==> src/rtl/mem_stage.sv <==
// rtl/mem_stage.sv - Vi pipeline memory-access stage: req/ack data-memory port and registered writeback record
// Optional bus timeout on a stuck request: define MEM_TIMEOUT_EN.
module mem_stage #(
    parameter int TIMEOUT_CYCLES = 255
) (
    input  logic        clk_i,
    input  logic        rsn_i,
    input  logic        valid_i,
    input  logic [31:0] instr_i,
    input  logic [31:0] alu_result_i,
    input  logic [31:0] store_data_i,
    output logic        stall_o,
    output logic        mem_req_o,
    output logic        mem_we_o,
    output logic [31:0] mem_addr_o,
    output logic [31:0] mem_wdata_o,
    output logic [3:0]  mem_be_o,
    input  logic        mem_ack_i,
    input  logic [31:0] mem_rdata_i,
    output logic        wb_valid_o,
    output logic        wb_we_o,
    output logic [4:0]  wb_rd_o,
    output logic [31:0] wb_data_o,
    output logic        misaligned_o,
    output logic        illegal_o,
    output logic        bus_err_o
);
    localparam logic [1:0] S_IDLE = 2'd0;
    localparam logic [1:0] S_REQ  = 2'd1;
    localparam logic [1:0] S_RESP = 2'd2;

    localparam logic [6:0] OP_LOAD  = 7'b0000011;
    localparam logic [6:0] OP_STORE = 7'b0100011;
    localparam logic [6:0] OP_REG   = 7'b0110011;
    localparam logic [6:0] OP_IMM   = 7'b0010011;

    logic [1:0]  r_state, w_next;
    logic [31:0] r_addr, r_wdata;
    logic [3:0]  r_be;
    logic        r_we;
    logic [4:0]  r_rd;
    logic [2:0]  r_f3;
    logic [1:0]  r_off;
    logic        r_wb_valid, r_wb_we, r_misal, r_illegal;
    logic [4:0]  r_wb_rd;
    logic [31:0] r_wb_data;

    logic [6:0]  w_opcode;
    logic [4:0]  w_rd;
    logic [2:0]  w_f3;
    logic        w_is_load, w_is_store, w_is_mem, w_legal, w_misal;
    logic        w_accepting, w_start, w_timeout, w_unused;
    logic [31:0] w_st_wdata, w_load_data;
    logic [3:0]  w_st_be;
    logic [7:0]  w_byte;
    logic [15:0] w_half;

    assign w_opcode    = instr_i[6:0];
    assign w_rd        = instr_i[11:7];
    assign w_f3        = instr_i[14:12];
    assign w_is_load   = (w_opcode == OP_LOAD);
    assign w_is_store  = (w_opcode == OP_STORE);
    assign w_is_mem    = w_is_load || w_is_store;
    assign w_legal     = w_is_load ? ((w_f3 == 3'b000) || (w_f3 == 3'b001) || (w_f3 == 3'b010) ||
                                      (w_f3 == 3'b100) || (w_f3 == 3'b101))
                                   : (!w_f3[2] && (w_f3[1:0] != 2'b11));
    assign w_misal     = ((w_f3[1:0] == 2'b01) && alu_result_i[0]) ||
                         ((w_f3[1:0] == 2'b10) && (alu_result_i[1:0] != 2'b00));
    assign w_accepting = (r_state == S_IDLE) || (r_state == S_RESP);
    assign w_start     = w_accepting && valid_i && w_is_mem && w_legal && !w_misal;

    assign stall_o      = !rsn_i && ((r_state == S_REQ) || w_start);
    assign mem_req_o    = (r_state == S_REQ);
    assign mem_we_o     = r_we;
    assign mem_addr_o   = r_addr;
    assign mem_wdata_o  = r_wdata;
    assign mem_be_o     = r_be;
    assign wb_valid_o   = r_wb_valid;
    assign wb_we_o      = r_wb_we;
    assign wb_rd_o      = r_wb_rd;
    assign wb_data_o    = r_wb_data;
    assign misaligned_o = r_misal;
    assign illegal_o    = r_illegal;

    always_comb begin
        w_st_wdata = store_data_i;
        w_st_be    = 4'b1111;
        case (w_f3[1:0])
            2'b00: begin
                w_st_wdata = {4{store_data_i[7:0]}};
                w_st_be    = 4'b0001 << alu_result_i[1:0];
            end
            2'b01: begin
                w_st_wdata = {2{store_data_i[15:0]}};
                w_st_be    = alu_result_i[1] ? 4'b1100 : 4'b0011;
            end
            default: ;
        endcase
    end

    always_comb begin
        case (r_off)
            2'd0:    w_byte = mem_rdata_i[7:0];
            2'd1:    w_byte = mem_rdata_i[15:8];
            2'd2:    w_byte = mem_rdata_i[23:16];
            default: w_byte = mem_rdata_i[31:24];
        endcase
        w_half = r_off[1] ? mem_rdata_i[31:16] : mem_rdata_i[15:0];
        case (r_f3)
            3'b000:  w_load_data = {{24{w_byte[7]}}, w_byte};
            3'b001:  w_load_data = {{16{w_half[15]}}, w_half};
            3'b100:  w_load_data = {24'b0, w_byte};
            3'b101:  w_load_data = {16'b0, w_half};
            default: w_load_data = mem_rdata_i;
        endcase
    end

`ifdef MEM_TIMEOUT_EN
    localparam int CW = $clog2(TIMEOUT_CYCLES + 1);
    logic [CW-1:0] r_cnt;
    logic          r_bus_err;

    // Ack in the final allowed cycle still completes the access normally.
    assign w_timeout = (r_state == S_REQ) && !mem_ack_i && (r_cnt == CW'(TIMEOUT_CYCLES - 1));
    assign bus_err_o = r_bus_err;
    assign w_unused  = ^instr_i[31:15];

    always_ff @(posedge clk_i or posedge rsn_i) begin
        if (rsn_i) begin
            r_cnt     <= '0;
            r_bus_err <= 1'b0;
        end else begin
            r_bus_err <= w_timeout;
            if (w_start)
                r_cnt <= '0;
            else if (r_state == S_REQ)
                r_cnt <= r_cnt + CW'(1);
        end
    end
`else
    assign w_timeout = 1'b0;
    assign bus_err_o = 1'b0;
    assign w_unused  = ^instr_i[31:15] ^ (TIMEOUT_CYCLES > 0);
`endif

    always_comb begin
        w_next = r_state;
        case (r_state)
            S_REQ:   if (mem_ack_i || w_timeout) w_next = S_RESP;
            default: w_next = w_start ? S_REQ : S_IDLE;
        endcase
    end

    always_ff @(posedge clk_i or posedge rsn_i) begin
        if (rsn_i) begin
            r_state    <= S_IDLE;
            r_addr     <= '0;
            r_wdata    <= '0;
            r_be       <= '0;
            r_we       <= 1'b0;
            r_rd       <= '0;
            r_f3       <= '0;
            r_off      <= '0;
            r_wb_valid <= 1'b0;
            r_wb_we    <= 1'b0;
            r_wb_rd    <= '0;
            r_wb_data  <= '0;
            r_misal    <= 1'b0;
            r_illegal  <= 1'b0;
        end else begin
            r_state <= w_next;
            if (w_start) begin
                r_addr  <= {alu_result_i[31:2], 2'b00};
                r_we    <= w_is_store;
                r_be    <= w_is_store ? w_st_be : 4'b0000;
                r_wdata <= w_is_store ? w_st_wdata : 32'b0;
                r_rd    <= w_rd;
                r_f3    <= w_f3;
                r_off   <= alu_result_i[1:0];
            end
            r_wb_valid <= 1'b0;
            r_wb_we    <= 1'b0;
            r_misal    <= 1'b0;
            r_illegal  <= 1'b0;
            if (r_state == S_REQ) begin
                if (mem_ack_i) begin
                    r_wb_valid <= 1'b1;
                    r_wb_rd    <= r_rd;
                    r_wb_we    <= !r_we && (r_rd != 5'd0);
                    r_wb_data  <= r_we ? 32'b0 : w_load_data;
                end else if (w_timeout) begin
                    r_wb_valid <= 1'b1;
                    r_wb_rd    <= r_rd;
                    r_wb_data  <= 32'b0;
                end
            end else if (w_accepting && valid_i) begin
                r_wb_rd <= w_rd;
                if (!w_is_mem) begin
                    r_wb_valid <= 1'b1;
                    r_wb_data  <= alu_result_i;
                    r_wb_we    <= ((w_opcode == OP_REG) || (w_opcode == OP_IMM)) && (w_rd != 5'd0);
                end else if (!w_legal) begin
                    r_wb_valid <= 1'b1;
                    r_illegal  <= 1'b1;
                end else if (w_misal) begin
                    r_wb_valid <= 1'b1;
                    r_misal    <= 1'b1;
                end
            end
        end
    end
endmodule

==> config.mk <==
export PLATFORM = asap7
export DESIGN_NAME = mem_stage
export DESIGN_NICKNAME = d
export VERILOG_FILES = /design/src/rtl/mem_stage.sv
export SDC_FILE = /design/constraint.sdc
export NUM_CORES = 1
export LEC_CHECK = 0
export BUFFER_PORTS_ARGS = -buffer_cell BUFx2_ASAP7_75t_R
export CAP_MARGIN = 20
export CELL_PAD_IN_SITES_DETAIL_PLACEMENT = 0
export CELL_PAD_IN_SITES_GLOBAL_PLACEMENT = 1
export CORE_UTILIZATION = 41
export CORNER = TC
export DETAILED_ROUTE_END_ITERATION = 8
export PLACE_DENSITY_LB_ADDON = 0.2
export SYNTH_ARGS = -nofsm -noshare
export SYNTH_HDL_FRONTEND = slang
export SYNTH_SLANG_ARGS = --single-unit
==> constraint.sdc <==
# times in ps, capacitances in fF
create_clock -name clk_i -period 668 [get_ports clk_i]
set_clock_uncertainty 20 [all_clocks]
set_input_delay 100.2 -clock clk_i [delete_from_list [all_inputs] [get_ports clk_i]]
set_output_delay 100.2 -clock clk_i [all_outputs]
set_load 3 [all_outputs]
**Word level (Yosys, flattened, before mapping)**

Index checks and enable logic that the tools add are counted.

- Bits of input ports: 132
- Flip-flop bits (word level): 120
- Output and inout bits: 113
- Logic and storage cells: 107

- Shift operators: 1
- Muxes and demuxes: 38
- Reduce and logical (&&, ||, !) cells: 34
- Eq/ne operators: 20

Operator list:

| operator | count |
|---|---|
| $mux W32 | 6 |
| $pmux W32 S4 | 1 |
| $pmux W32 S2 | 1 |
| $pmux W8 S3 | 1 |
| $mux W1 | 20 |
| $mux W16 | 1 |
| $mux W5 | 3 |
| $eq A7 B6 Y1 const B | 2 |
| $eq A3 B3 Y1 const B | 4 |
| $logic_and A1 B1 Y1 | 10 |
| $reduce_bool A5 Y1 | 2 |
| $logic_or A1 B1 Y1 | 9 |
| $mux W4 | 2 |
| $pmux W4 S2 | 1 |
| $eq A7 B2 Y1 const B | 1 |
| $eq A7 B5 Y1 const B | 1 |
| $eq A2 B1 Y1 const B | 3 |
| $eq A2 B2 Y1 const B | 3 |
| $eq A3 B1 Y1 const B | 2 |
| $logic_not A2 Y1 | 3 |
| $logic_not A3 Y1 | 2 |
| $logic_not A1 Y1 | 4 |
| $mux W2 | 2 |
| $ne A2 B2 Y1 const B | 2 |
| 6 further kinds | 7 |

**Logic depth before layout (Yosys ltp)**

Gate-level depths: netlist (run 1).

- Depth after elaboration: 10
- Gate-level depth with buffers: 7
- Mapped depth without buffers: 6

**Least setup slack after synthesis (run 1)**

No wires, ideal clock.

- Kind: input to output
- From: input rsn_i
- To: output stall_o
- Arrival time: 548.1 ps
- Buffers on the path: 0
- Stages on the path: 2
- Setup slack: -0.3 ps
- Data required time: 547.8 ps
- Path through: INVx1 > OA21x2

- Word-level cells in the longest chain between the ends: 2

Ends and longest elaborated chain:

| what | RTL line | RTL |
|---|---|---|
| start: declaration | 7 | `input logic rsn_i,` |
| $logic_not A1 Y1 (no line) | -- |  |
| $logic_and A1 B1 Y1 | 72 | `assign stall_o = !rsn_i && ((r_state == S_REQ) \|\| w_start);` |
| end: declaration | 12 | `output logic stall_o,` |

Every way passes these cells.

**Worst setup path after layout (run 1)**

- From: register r_state[0]
- To: output stall_o

- Word-level cells in the longest chain between the ends: 8
- Elaborated cells between the ends (all ways): 10
- Those cells by class: 2 x eq/ne; 8 x reduce/logical

Ends and longest elaborated chain:

| what | RTL line | RTL |
|---|---|---|
| start: declaration | 37 | `logic [1:0] r_state, w_next;` |
| start signal: assignment | 171 | `r_state <= w_next;` |
| $eq A2 B2 Y1 / $logic_not A2 Y1 (equally long branches) | 69 | `assign w_accepting = (r_state == S_IDLE) \|\| (r_state == S_RESP);` |
| $logic_or A1 B1 Y1 | 69 |  |
| $logic_and A1 B1 Y1 (4 in series) | 70 | `assign w_start = w_accepting && valid_i && w_is_mem && w_legal && !w_misal;` |
| $logic_or A1 B1 Y1 * | 72 |  |
| $logic_and A1 B1 Y1 * | 72 |  |

Every way passes the cells marked *; elsewhere a longest branch is shown, timed or not.

==> reports/results.txt, run 1 <==
Die extent in y: 17.8 um
Ant diodes: 0
Sw power: 205 uW
Clock sink total: 120
Critical Path Max Stage Delay: 74 ps
DRT iter0 DRCs: 192
Hold slack final: 10.8 ps
Post-synthesis cell count: 745
Dpl hpwl: 1980 um
Max-Cap Viols: 0
Wirelength per Cell: 2.27 um
Synth warn: 1
Cts bufs inserted: 17
CP Launch Type: flop
GRT overflow: 0
Share of cells above drive strength 1: 41.7%
Crit-path cells: INVx2 -> NAND2x1 -> BUFx3 -> INVx2 -> OA21x2 -> BUFx2
Area growth syn-to-layout: 25.2%
CTS tree: built
Worst-Margin Slew: 234 ps
Critical path buffers and inverters: 4
Cell taking the most area after synthesis: DFFASRHQNx1
Critical path's top delay family: buffers and inverters
Top area cells in the synthesized netlist: DFFASRHQNx1 (44%), OA21x2 (8.1%), INVx1 (6.0%), NAND2x1 (5.6%), OAI22x1 (5.1%)
Port buffer count: 224
GR Util All Layers: 10.2%
TNS Setup: 0 ps
Worst path required time: 548 ps
Cell Pwr Density: 4690 mW/mm2
Int Power: 396 uW
Setup CP Type: flop to primary output
Die X: 17.8 um
Normalized max-slew margin: 27.0%
Comb power frac: 27.1%
Clk pwr share: 37.8%
Most used cell, CP: INVx2
Pre-antenna DRT Iters: 4
Setup repair after global routing missed its margin: false
Area occupied by registers: 45.5 um2
Synth cell types: 40
Die area: 317 um2
Setup ws final: 137 ps
Fill count: 1413
DRC violations left: 0
Footprint of the multi-input gates: 45.6 um2
Final Util: 51.9%
CTS resizes: 0
Largest net degree at the start of global routing: 89
Minimum clock period: 531 ps
Final period util: 79.5%
Worst-path cell with the longest stage delay: DFFASRHQNx1
Fraction of registers with async set/reset: 100%
Routability cong.: 0.569
FF+latch count, synth: 120
Core ar.: 247 um2
Hold Path Class: primary input to asynchronous set/reset pin
Clk buf depth: 2
Mean Syn Cell Area: 0.137 um2
Post-CTS setup buffers: 0
Clock Pin Slew Worst Setup and Hold Paths: 16 ps
Root Buffer Master: BUFx4
Setup Viol. Count Final: 0
I/O pin count: 245
Achievable Freq: 1880 MHz
H-Tree Depth: 4
Endpoint class of the critical path: primary output
Fin. max-slew vios: 0
Worst-path maximum fanout: 34
Vias per cell: 6.85
Worst vdd ir: 1.52 mV
Initial Utilization: 41.5%
Static Leakage: 0.0970 uW
Routed WL: 2700 um
Row Count: 58
Synth cell count leaders: INVx1 (140), DFFASRHQNx1 (120), OA21x2 (81)
Worst skew pair latency: 84 ps
CP arrival: 411 ps
Synth top area share: 44.4%
Nets: 1194
Sw frac: 34.1%
First-pass GRT wire length: 4110 um
Final Hold Viols: 0
Dominant synthesized flop cell: DFFASRHQNx1
Status: finished, final reports clean
Most frequent cell after synthesis: INVx1
Mapped Area: 102 um2
Final Power: 601 uW
ANT nets after route: 0
Vias in the first global route: 7519
Pre-CTS setup slack: 199 ps
Vias: 8163
Reg power frac: 35.0%
Sequential fraction of the synthesis area: 44.4%
Hold-fix buffers at CTS: 0
-- cells in the final DEF (no fill, tap or decap), drive strengths merged --
cell / synthesis / routed
AND2: 14 / 14
AND3: 10 / 10
AND4: 2 / 2
AND5: 2 / 2
AO21: 53 / 53
AO221: 23 / 23
AO222: 7 / 7
AO31: 1 / 1
AO32: 1 / 1
AOI21: 13 / 13
AOI211: 1 / 1
AOI221: 1 / 1
BUF: 54 / 251
DFFASRHQN: 120 / 120
INV: 142 / 154
NAND2: 66 / 66
NOR2: 10 / 10
NOR3: 1 / 1
OA21: 81 / 81
OA211: 34 / 34
OA22: 2 / 2
OA221: 1 / 1
OA31: 2 / 2
OAI21: 3 / 3
OAI22: 36 / 36
OR2: 35 / 35
OR3: 24 / 24
OR4: 2 / 2
OR5: 1 / 1
TIEHI: 1 / 120
TIELO: 1 / 3
XOR2: 1 / 1
-- cells by family (layout without fill, tap and decap cells) --
kind of cell / Yosys count / count (layout) / share of synthesized area [%]
AO/OA/AOI/OAI: 259 / 259 / 29.6
buffers and inverters: 196 / 405 / 11.0
AND/OR/NAND/NOR: 167 / 167 / 14.8
XOR/XNOR: 1 / 1 / 0.157
other: 2 / 123 / 0.0855
flip-flops: 120 / 120 / 44.4
-- power groups by stage --
stage                     clock [uW]  combinational (uW)  sequential, uW
after floorplan                    0                 118             211
after global placement             0                 164             214
after detailed placement           0                 164             214
after CTS                        230                 164             211
after global routing             238                 171             212
final                            228                 163             211
-- through the flow --
stage	area (um2)	std cells
after floorplan	108	866
after global placement	123	1159
after detailed placement	123	1159
after CTS	128	1191
after global routing	128	1191
final	128	1191
-- worst reg2reg max path, delay by kind of cell (launching register included) --
family                 cells  stage delay, ps
AOI/OAI and AO/OA          3             227
and+or+nand+nor            2              38
DFF                        1              76
buffers and inverters      1              63
-- sequential cells by signal, indices dropped and copies added, names as in the netlist --
register and flops:
illegal_o 1, mem_addr_o 30, mem_be_o 4, mem_wdata_o 32, mem_we_o 1, misaligned_o 1, r_f3 3, r_off 2
r_rd 5, r_state 2, wb_data_o 32, wb_rd_o 5, wb_valid_o 1, wb_we_o 1
-- per-layer routing --
metal / GRT usage (%) / vias to the layer above / part of all wire [%] / wire length, um
M1: - / 3018 / - / -
M3: 19.0 / 558 / 46 / 1250
M2: 24.6 / 4440 / 39 / 1060
M5: 3.23 / 0 / 4.3 / 115
M6: 0 / 0 / 0 / 0
M7: 0 / - / 0 / 0
M4: 3.70 / 147 / 10 / 272
-- path summary, 6_finish.rpt --
kind	cells after the start	end	startpoint	slack (ps)
worst max-delay path	6	stall_o	r_state[0]	137
worst min-delay path	2	mem_addr_o[4]	rsn_i	11
worst max register to register	6	wb_data_o[27]	r_state[0]	236
worst min register to register	1	mem_wdata_o[3]	mem_wdata_o[3]	36
max in group asynchronous	3	mem_addr_o[31]	rsn_i	475
min in group clk_i	3	mem_wdata_o[10]	store_data_i[2]	20
-- area by class of cell --
class / count / area share (%)
clock inverters: 12 / 0.887
flip-flops and latches: 120 / 35.5
repair buffers: 231 / 13.4
multi-input cells: 427 / 35.6
tie cells: 123 / 4.20
clock buffers: 20 / 2.98
inverters: 142 / 4.89
well taps: 116 / 2.64
Power figures use the tool's default switching activity.
==> run 2, diff against run 1 <==
ABC_AREA = 1   (was default)
CORE_UTILIZATION = 39   (was 41)
clock period = 460 ps   (was 668 ps; I/O delays follow)
==> run 2 against run 1 <==
  * Utilization is 2.2 points lower
  * Sequential power increased by 11%
  * Design area grew 17%
  * Register-to-register slack got worse by 150 ps
  * Count of clock-buffer cells in the layout grew 5
  * Worst setup slack worse by 54 ps
==> reports/results.txt, run 2 <==
Mean Syn Cell Area: 0.137 um2 (about the same)
Setup CP Type: flop to flop (was flop to primary output)
Status: finished, final reports clean (unchanged)
Pre-antenna DRT Iters: 4 (unchanged)
Vias: 8701 (was 8163)
Max-Cap Viols: 0 (unchanged)
Worst vdd ir: 2.14 mV (was 1.52 mV)
Vias in the first global route: 8052 (was 7519)
Synth warn: 1 (unchanged)
Final period util: 82.0%
Core ar.: 302 um2 (was 247 um2)
Most common cell after layout, fill and taps aside: BUFx2 (unchanged)
Hold-fix buffers at CTS: 47 (was 0)
Post-CTS setup buffers: 0 (unchanged)
DRT iter0 DRCs: 202 (was 192)
Vias per cell: 6.27 (was 6.85)
Clk buf depth: 2 (unchanged)
GR Util All Layers: 9.21% (was 10.2%)
Fill count: 1689 (was 1413)
Routed WL: 2850 um (was 2700 um)
CTS tree: built (unchanged)
Row Count: 64 (was 58)
Synth top area share: 38.0% (was 44.4%)
Minimum clock period: 377 ps
Fraction of registers with async set/reset: 100% (unchanged)
Cell Pwr Density: 5200 mW/mm2 (was 4690 mW/mm2)
Reg2reg path depth: 7 (was 6)
Normalized max-slew margin: 42.6% (was 27.0%)
Setup repair after global routing missed its margin: false (unchanged)
Achievable Freq: 2650 MHz
R2r setup slk: 83 ps (was 236 ps)
Dominant synthesized flop cell: DFFASRHQNx1 (unchanged)
H-Tree Depth: 4 (unchanged)
Worst path required time: 503 ps (was 548 ps)
First-pass GRT wire length: 4370 um (was 4110 um)
Cell Area, Placed: 141 um2 (was 123 um2)
Static Leakage: 0.112 uW (was 0.0970 uW)
Mapped Area: 120 um2 (was 102 um2)
Wirelength per Cell: 2.05 um (was 2.27 um)
CP Launch Type: flop (unchanged)
Area growth syn-to-layout: 25.5% (was 25.2%)
Cts bufs inserted: 17 (unchanged)
Commonest non-fill, non-tap cells in the layout: BUFx2 (276), NAND2x1 (143), INVx1 (141) (was BUFx2 (225), INVx1 (139), DFFASRHQNx1 (120), TIEHIx1 (120), OA21x2 (81))
Dpl hpwl: 2100 um (was 1980 um)
Clock Pin Slew Worst Setup and Hold Paths: 15 ps (was 16 ps)
Final Hold Viols: 0 (unchanged)
Port buffer count: 224 (unchanged)
R2r startpoint: r_off[1] (was r_state[0])
Worst-Margin Slew: 184 ps (was 234 ps)
Routability cong.: 0.560 (was 0.569)
Fin. max-slew vios: 0 (unchanged)
Crit Reg-Reg Endpoint: wb_data_o[17] (was wb_data_o[27])
Die extent in y: 19.5 um (was 17.8 um)
Synth cell count leaders: INVx1 (143), NAND2x1 (143), DFFASRHQNx1 (120) (was INVx1 (140), DFFASRHQNx1 (120), OA21x2 (81))
Initial Utilization: 39.6% (was 41.5%)
Share of cells above drive strength 1: 35.2% (was 41.7%)
Post-synthesis cell count: 875 (was 745)
CTS resizes: 0 (unchanged)
Synth cell types: 35 (was 40)
TNS Setup: 0 ps (unchanged)
DRC violations left: 0 (unchanged)
Cell taking the most area after synthesis: DFFASRHQNx1 (unchanged)
CP arrival: 420 ps (was 411 ps)
Nets: 1378 (was 1194)
Largest net degree at the start of global routing: 72 (was 89)
Hold Path Class: primary input to asynchronous set/reset pin (unchanged)
ANT nets after route: 0 (unchanged)
Ant diodes: 0 (unchanged)
Sequential fraction of the synthesis area: 38.0% (was 44.4%)
GRT overflow: 0 (unchanged)
Hold slack final: 3.55 ps (was 10.8 ps)
Post-route cell area: 150 um2 (was 128 um2)
Worst skew pair latency: 85 ps (was 84 ps)
Root Buffer Master: BUFx4 (unchanged)
Final Util: 49.7% (was 51.9%)
Clock sink total: 120 (unchanged)
Die area: 381 um2 (was 317 um2)
Top area cells in the synthesized netlist: DFFASRHQNx1 (38%), NAND2x1 (10%), NAND3x1 (9.1%), AOI21x1 (7.5%), INVx1 (5.2%) (was DFFASRHQNx1 (44%), OA21x2 (8.1%), INVx1 (6.0%), NAND2x1 (5.6%), OAI22x1 (5.1%))
I/O pin count: 245 (unchanged)
Setup Viol. Count Final: 0 (unchanged)
FF+latch count, synth: 120 (unchanged)
Worst-path maximum fanout: 16 (was 34)
Endpoint class of the critical path: flop (was primary output)
Die X: 19.5 um (was 17.8 um)
[run 2: cell types whose count changed in the layout (fill, tap and decap cells not counted), moves of 51 or more]
cell	previous run	this run
OA21x2	81	7
AOI21x1	13	77
BUFx2	225	276
NAND2x1	65	143
NAND3x1	0	68
AND2x2	13	65
[run 2: cell type report]
type                    instances  area, um2  share of cell area (%)
multi-input cells             547       61.7                    41.0
flip-flops and latches        120       45.5                    30.3
repair buffers                290       22.1                    14.7
inverters                     147       6.53                    4.35
tie cells                     123       5.38                    3.58
clock buffers                  25       4.74                    3.15
well taps                     128       3.73                    2.48
clock inverters                 7      0.627                   0.417
[run 2: power by group]
part           total (uW)  internal, uW  switching [uW]
clock                 355           218             138
combinational         191          72.4             118
sequential            235           226            9.39
total                 782           516             266
[run 2: cell families (layout without fill, tap and decap cells)]
group                  Yosys count  in the layout  synth area share [%]
AND/OR/NAND/NOR                358            358                  33.5
buffers and inverters          206            469                  10.4
AO/OA/AOI/OAI                  188            188                  17.8
flip-flops                     120            120                  38.0
other                            2            123                0.0730
XOR/XNOR                         1              1                 0.146
[run 2: worst max-delay path by stage]
stage | startpoint | end | slack (ps) | cells past startpoint
finish | r_off[1] | wb_data_o[17] | 83 | 7
global placement | r_off[1] | wb_data_o[17] | 89 | 7
floorplan | rsn_i | illegal_o | 49 | 1
global route | r_state[0] | stall_o | 66 | 6
CTS | r_state[0] | stall_o | 79 | 6
detailed placement | r_off[1] | wb_data_o[17] | 86 | 7
[run 2: stage by stage]
| stage | cells | worst slack [ps] | power, uW |
|---|---|---|---|
| 6_report | 1387 | 82.8 | 782 |
| 5_1_grt | 1387 | 66.4 | 809 |
| 4_1_cts | 1384 | 79.4 | 789 |
| 3_5_place_dp | 1305 | 85.9 | 424 |
| 3_3_place_gp | 1305 | 88.7 | 424 |
| 2_1_floorplan | 996 | 49.1 | 373 |
[run 2: critical path, stage by stage (launching register included)]
cell	delay (ps)
DFFASRHQNx1	91
INVx1	50
AOI21x1	18
NOR2x1	15
NOR2x1	20
OAI21x1	87
OAI21x1	30
AOI21x1	17
[run 2: per-layer routing]
layer  track usage (%)  routed length, um  up-vias
M7                   0                  0        -
M6                   0                  0        0
M5                3.55                166        0
M4                3.13                241      159
M3                16.0               1240      469
M2                22.9               1210     4721
M1                   -                  -     3352
